<file path="config.mk">
export PLATFORM = asap7
export DESIGN_NAME = if_id_stage
export DESIGN_NICKNAME = d
export VERILOG_FILES = /design/src/rtl/if_id_stage.sv
export SDC_FILE = /design/constraint.sdc
export NUM_CORES = 1
export LEC_CHECK = 0
export BUFFER_PORTS_ARGS = -buffer_cell BUFx2_ASAP7_75t_R
export CAP_MARGIN = 0
export CORE_MARGIN = 2
export CORE_UTILIZATION = 53
export CORNER = BC
export DETAILED_ROUTE_END_ITERATION = 16
export PLACE_DENSITY = 0.82
export SYNTH_ARGS = -nofsm -noshare
export SYNTH_HDL_FRONTEND = slang
export SYNTH_SLANG_ARGS = --single-unit
</file>
<file path="constraint.sdc">
# times in ps, capacitances in fF
create_clock -name clk_i -period 290 [get_ports clk_i]
set_input_delay 43.5 -clock clk_i [delete_from_list [all_inputs] [get_ports clk_i]]
set_output_delay 43.5 -clock clk_i [all_outputs]
set_load 3 [all_outputs]
</file>
<file path="src/rtl/if_id_stage.sv">
// Instruction fetch stage with the IF/ID pipeline register for the pipelined MIPS core.
// It holds the PC, applies load-use stalls and decode redirects, and counts accepted fetches.
module if_id_stage #(
    parameter logic [31:0] RESET_PC = 32'h0000_0000,
    parameter logic [31:0] NOP_INST = 32'h0000_0000
) (
    input  logic        clk_i,
    input  logic        rst_i,
    input  logic        start_i,
    input  logic [31:0] inst_i,
    input  logic        stall_i,
    input  logic        redirect_i,
    input  logic [31:0] redirect_pc_i,
    output logic [31:0] pc_o,
    output logic [31:0] id_inst_o,
    output logic [5:0]  id_op_o,
    output logic [31:0] id_pc_plus4_o,
    output logic        id_valid_o,
    output logic [31:0] fetch_cnt_o
);

    typedef enum logic {IDLE, RUN} state_t;

    state_t      state_q, state_d;
    logic [31:0] pc_q, pc_d;
    logic [31:0] inst_q, inst_d;
    logic [31:0] pc4_q, pc4_d;
    logic        valid_q, valid_d;
    logic [31:0] cnt_q, cnt_d;

    always_ff @(posedge clk_i) begin
        if (rst_i) begin
            state_q <= IDLE;
            pc_q    <= RESET_PC;
            inst_q  <= NOP_INST;
            pc4_q   <= 32'd0;
            valid_q <= 1'b0;
            cnt_q   <= 32'd0;
        end else begin
            state_q <= state_d;
            pc_q    <= pc_d;
            inst_q  <= inst_d;
            pc4_q   <= pc4_d;
            valid_q <= valid_d;
            cnt_q   <= cnt_d;
        end
    end

    // Stall beats redirect: a redirect seen during a stall is dropped and must be re-issued.
    always_comb begin
        state_d = state_q;
        pc_d    = pc_q;
        inst_d  = inst_q;
        pc4_d   = pc4_q;
        valid_d = valid_q;
        cnt_d   = cnt_q;
        case (state_q)
            IDLE: begin
                pc_d    = RESET_PC;
                inst_d  = NOP_INST;
                pc4_d   = 32'd0;
                valid_d = 1'b0;
                if (start_i) state_d = RUN;
            end
            RUN: begin
                if (stall_i) begin
                    state_d = RUN;
                end else if (redirect_i) begin
                    pc_d    = redirect_pc_i & ~32'h0000_0003;
                    inst_d  = NOP_INST;
                    pc4_d   = 32'd0;
                    valid_d = 1'b0;
                end else begin
                    inst_d  = inst_i;
                    pc4_d   = pc_q + 32'd4;
                    valid_d = 1'b1;
                    pc_d    = pc_q + 32'd4;
                    cnt_d   = cnt_q + 32'd1;
                end
            end
            default: state_d = IDLE;
        endcase
    end

    assign pc_o          = pc_q;
    assign id_inst_o     = inst_q;
    assign id_op_o       = inst_q[31:26];
    assign id_pc_plus4_o = pc4_q;
    assign id_valid_o    = valid_q;
    assign fetch_cnt_o   = cnt_q;

endmodule

</file>
; After elaboration in Yosys (flattened, before gate mapping)
; Index checks and enable logic that the tools add are counted.
; W data, S select, Z words.
[word_totals]
ff_bits = 130
in_bits = 69
output_inout_bits = 135
[op_classes]
eq_ne = 1
bitwise = 3
n_mux = 14
add_sub_neg = 2
n_reduce_logical = 1
[ops]
columns = operator, count
row1 = $mux W32, 6
row2 = $pmux W32 S2, 3
row3 = $add A32 B1 Y32 const B, 1
row4 = $add A32 B3 Y32 const B, 1
row5 = $pmux W1 S2, 2
row6 = $mux W1, 3
row7 = $not A1 Y1, 3
row8 = $reduce_and A3 Y1, 1
row9 = $ne A2 B2 Y1 const B, 1

; Depth between registers and ports, before layout
[depth]
ltp_word = 4
depth_mapped = 9
mapped_depth_nobuf = 5

; Worst setup path after synthesis
; OpenSTA, ideal clock, no wires.
[synth_timing]
kind = reg-to-reg
startpoint = register state_q
endpoint = register cnt_q[24] (netlist: fetch_cnt_o[24])
path_stages_with_launch = 7
arrival_ps = 230.4
synth_period_minus_slack_ps = 245.6
path_slack_ps = 44.4
n_path_buf = 1
t_required_ps = 274.9
path_cell_list = DFFHQNx1 OR5x2 OR5x1 BUFx6f OR4x1 OR5x1 AOI21x1
[synth_via]
elab_chain_cells = 1
[synth_rtl]
columns = item, line_no
row1 = from (decl), 24  ; state_t state_q, state_d;
row2 = from (signal assigned), 40  ; state_q <= state_d;
row3 = $reduce_and A3 Y1 (no line), n/a
row4 = to (signal assigned), 45  ; cnt_q <= cnt_d;
row5 = to (decl), 29  ; logic [31:0] cnt_q, cnt_d;
; Every way passes these cells.
; A chain may end at the register's enable or synchronous reset.

; Final worst setup path
[layout_timing]
startpoint = register pc_q[6] (netlist: pc_o[6])
endpoint = register pc_q[18] (netlist: pc_o[18])
[layout_via]
elab_chain_cells = 4
[layout_rtl]
columns = item, line_no
row1 = from (decl), 25  ; logic [31:0] pc_q, pc_d;
row2 = from (signal assigned), 41  ; pc_q <= pc_d;
row3 = $add A32 B3 Y32, 77  ; pc_d = pc_q + 32'd4;
row4 = $mux W32, 68  ; end else if (redirect_i) begin
row5 = $mux W32, 66  ; if (stall_i) begin
row6 = $pmux W32 S2, 57  ; case (state_q)
; Every way passes these cells. The select of a mux whose other input is x is not followed.

==> impl_metrics.ini <==
[logic_synthesis]
synthSimpleGateAreaFrac_pct = 20.4
synth_compound_area_share_pct = 23.6
synth_comb_area_leader = compound AO/OA/AOI/OAI gates
synth_xor_area_share_pct = 3.36
ys_top_cells_by_area = DFFHQNx1, AO32x1, INVx1, AND2x2, BUFx2
synth_flop_cell = DFFHQNx1
synth_cell_types = 33
ys_warn_count = 1
synth_area_um2 = 90.8
ys_async_sr_fraction_pct = 0
postSynthAreaPerCell_um2 = 0.124
synth_area_leader_cell = DFFHQNx1
synthCells = 732
yosysTopAreaCellShare_pct = 40.5
ys_seq_elements = 126
synthAdderAreaFrac_pct = 0
seq_area_frac_synth_pct = 40.5

[cts]
clkLatencyLatePin_ps = 61
clk_pin_slew_ps = 11
cts_sinks = 126
post_cts_resized = 0
clk_root_buffer_cell = BUFx4
numCtsBuffers = 17
cts.path.max_buffers = 2
h-tree-depth = 4
cts_tree = built
ctsHoldBuffers = 6
postCtsSetupBuffers = 0

[power_and_ir_drop]
pwr_density_cell_nw_per_um2 = 14700
power.total_mw = 1.64
ir_drop_uv = 6130
power.leakage_nw = 71.4

[place]
placed_cell_area_um2 = 105
gp_congestion = 0.584
hpwl_um = 1700
port_buffers = 197
placed_cells = 980

[sta]
report.final.slew_viol_count = 0
period_share_pct = 86.2
finalHoldViolCount = 0
fin_crit_ps = 250
setup_tns_ps = 0
setup_violations = 0
worstMarginPinSlew_ps = 91.5
finClkSkew_ps = 3.53
max_freq_ghz = 4.00
holdWs_ps = 6.12
rsz0062_at_grt = false
slew_headroom_pct = 71.4

[critical_path]
criticalPathCategory = flop to flop
reg2reg_slack_ps = 40
cp-end-kind = flop
required_ps = 337
r2r-end = pc_o[18]
reg2reg_from = pc_o[6]
reg2reg_depth = 6
cp_max_fo = 9
critPathArrivalTime_ps = 297
worstSetupStartpoint = pc_o[6]
start_kind = flop

[global_routing]
m2_usage_pct = 20.2
grt_max_degree = 53
grt-ovfl-total = 0
busiest_layer = M2
first_global_vias = 6497
grt_pass1_wl_um = 3420
grt_use_total_pct = 9.21
use_m4_pct = 5.06
m3_usage_pct = 16.6

[floorplanning]
die_w_um = 17.1
rows = 47
die_y_um = 17.1
start_util_pct = 55.0
io_pins = 204
coreArea_um2 = 165
die-area_um2 = 292

[layout]
layout-drive-gt1-share_pct = 41.1
nNetsFinal = 983
syn2layout_area_growth_pct = 22.7
nFillCells = 860
n_antenna_cell = 0
design_area_um2 = 111
final_cells = 1020

[detailed_routing]
drt_iter0_markers = 234
post_drt_wl_per_cell_um = 2.24
dr_total_vias = 7259
firstDrtPassIters = 4
drc = 0
detail_route.vias_per_cell = 7.12
ant_nets = 0
finalWirelength_um = 2280

[min_path]
hp-class = input pin to flop
min_from = redirect_pc_i[20]
hold_depth = 3
min_to = pc_o[20]

[job]
drv_cap = 0

[outcome]
status = finished, final reports clean
## cells in the mapped netlist, types with 2 or more instances
| library cell | instances |
|---|---|
| AND2x2 | 54 |
| AND3x1 | 27 |
| AND4x1 | 2 |
| AO21x1 | 23 |
| AO221x1 | 8 |
| AO22x1 | 3 |
| AO32x1 | 59 |
| AO33x2 | 2 |
| AOI211x1 | 7 |
| AOI21x1 | 15 |
| AOI221x1 | 4 |
| AOI22x1 | 2 |
| BUFx2 | 62 |
| BUFx3 | 4 |
| DFFHQNx1 | 126 |
| INVx1 | 136 |
| NAND2x1 | 24 |
| NOR2x1 | 11 |
| NOR3x1 | 4 |
| OA211x2 | 9 |
| OA21x2 | 22 |
| OAI21x1 | 26 |
| OAI22x1 | 2 |
| OR2x2 | 14 |
| OR3x1 | 29 |
| OR4x1 | 27 |
| OR5x1 | 7 |
| XNOR2x2 | 18 |
## worst max path at each step
stage / end / slack (ps) / cells past startpoint
finish: pc_o[18] / 40 / 6
global route: pc_o[18] / 36 / 6
CTS: pc_o[18] / 42 / 6
detailed placement: fetch_cnt_o[18] / 36 / 7
global placement: fetch_cnt_o[18] / 36 / 7
floorplan: fetch_cnt_o[24] / 44 / 6
## report_power, final
part | internal (mW) | switching (mW) | total (mW)
Clock | 0.525 | 0.279 | 0.803
Combinational | 0.0682 | 0.0839 | 0.152
Sequential | 0.673 | 0.0120 | 0.685
Total | 1.27 | 0.375 | 1.64
## sequential cells by signal, summed over array words and instances, names as in the netlist
| signal | cells |
|---|---|
| id_pc_plus4_o | 30 |
| id_inst_o | 32 |
| id_valid_o | 1 |
| pc_o | 30 |
| state_q | 1 |
| fetch_cnt_o | 32 |
## per-stage QoR
step,utilization [%],worst slack [ps]
floorplan,-,44.4
global placement,63.6,36.1
detailed placement,63.6,36.1
CTS,67.3,42.2
global route,67.5,35.6
finish,67.5,40.1
## cell usage in the layout (no fill, tap or decap), types with 14 or more instances in the layout
| cell type | count |
|---|---|
| OR4x1 | 27 |
| AO21x1 | 23 |
| OAI21x1 | 26 |
| DFFHQNx1 | 126 |
| OR2x2 | 14 |
| BUFx10 | 16 |
| OA21x2 | 22 |
| INVx1 | 135 |
| NAND2x1 | 24 |
| BUFx3 | 19 |
| AND2x2 | 54 |
| OR3x1 | 29 |
| AND3x1 | 27 |
| AOI21x1 | 15 |
| AO32x1 | 59 |
| XNOR2x2 | 18 |
| BUFx2 | 207 |
## cell families after synthesis
kind of cell	count (synthesis)
DFF	126
other	1
and+or+nand+nor	201
AOI/OAI and AO/OA	182
xor gates and xnor gates	19
buffers and inverters	203
## layer usage
layer	routed length [um]	up-vias
M7	0	-
M3	981	542
M1	-	2858
M6	0	0
M4	328	129
M5	142	0
M2	828	3730
## area by class of cell
| type | count | area [um2] | share of cell area, % |
|---|---|---|---|
| clock inverter | 5 | 0.423 | 0.379 |
| timing repair buffer | 227 | 17.0 | 15.2 |
| tap | 94 | 2.74 | 2.46 |
| inverter | 136 | 5.96 | 5.35 |
| clock buffer | 26 | 5.37 | 4.81 |
| sequential | 126 | 36.7 | 33.0 |
| multi-input combinational | 402 | 43.1 | 38.6 |
| tie | 4 | 0.175 | 0.157 |
## critical path: stages, from the launching register on
cell and delay, ps:
DFFHQNx1 49, OR5x1 44, OR5x1 60, BUFx3 28
OR4x1 27, AO21x1 17, AOI21x1 8
No activity file was read; power rests on OpenSTA's default activity.
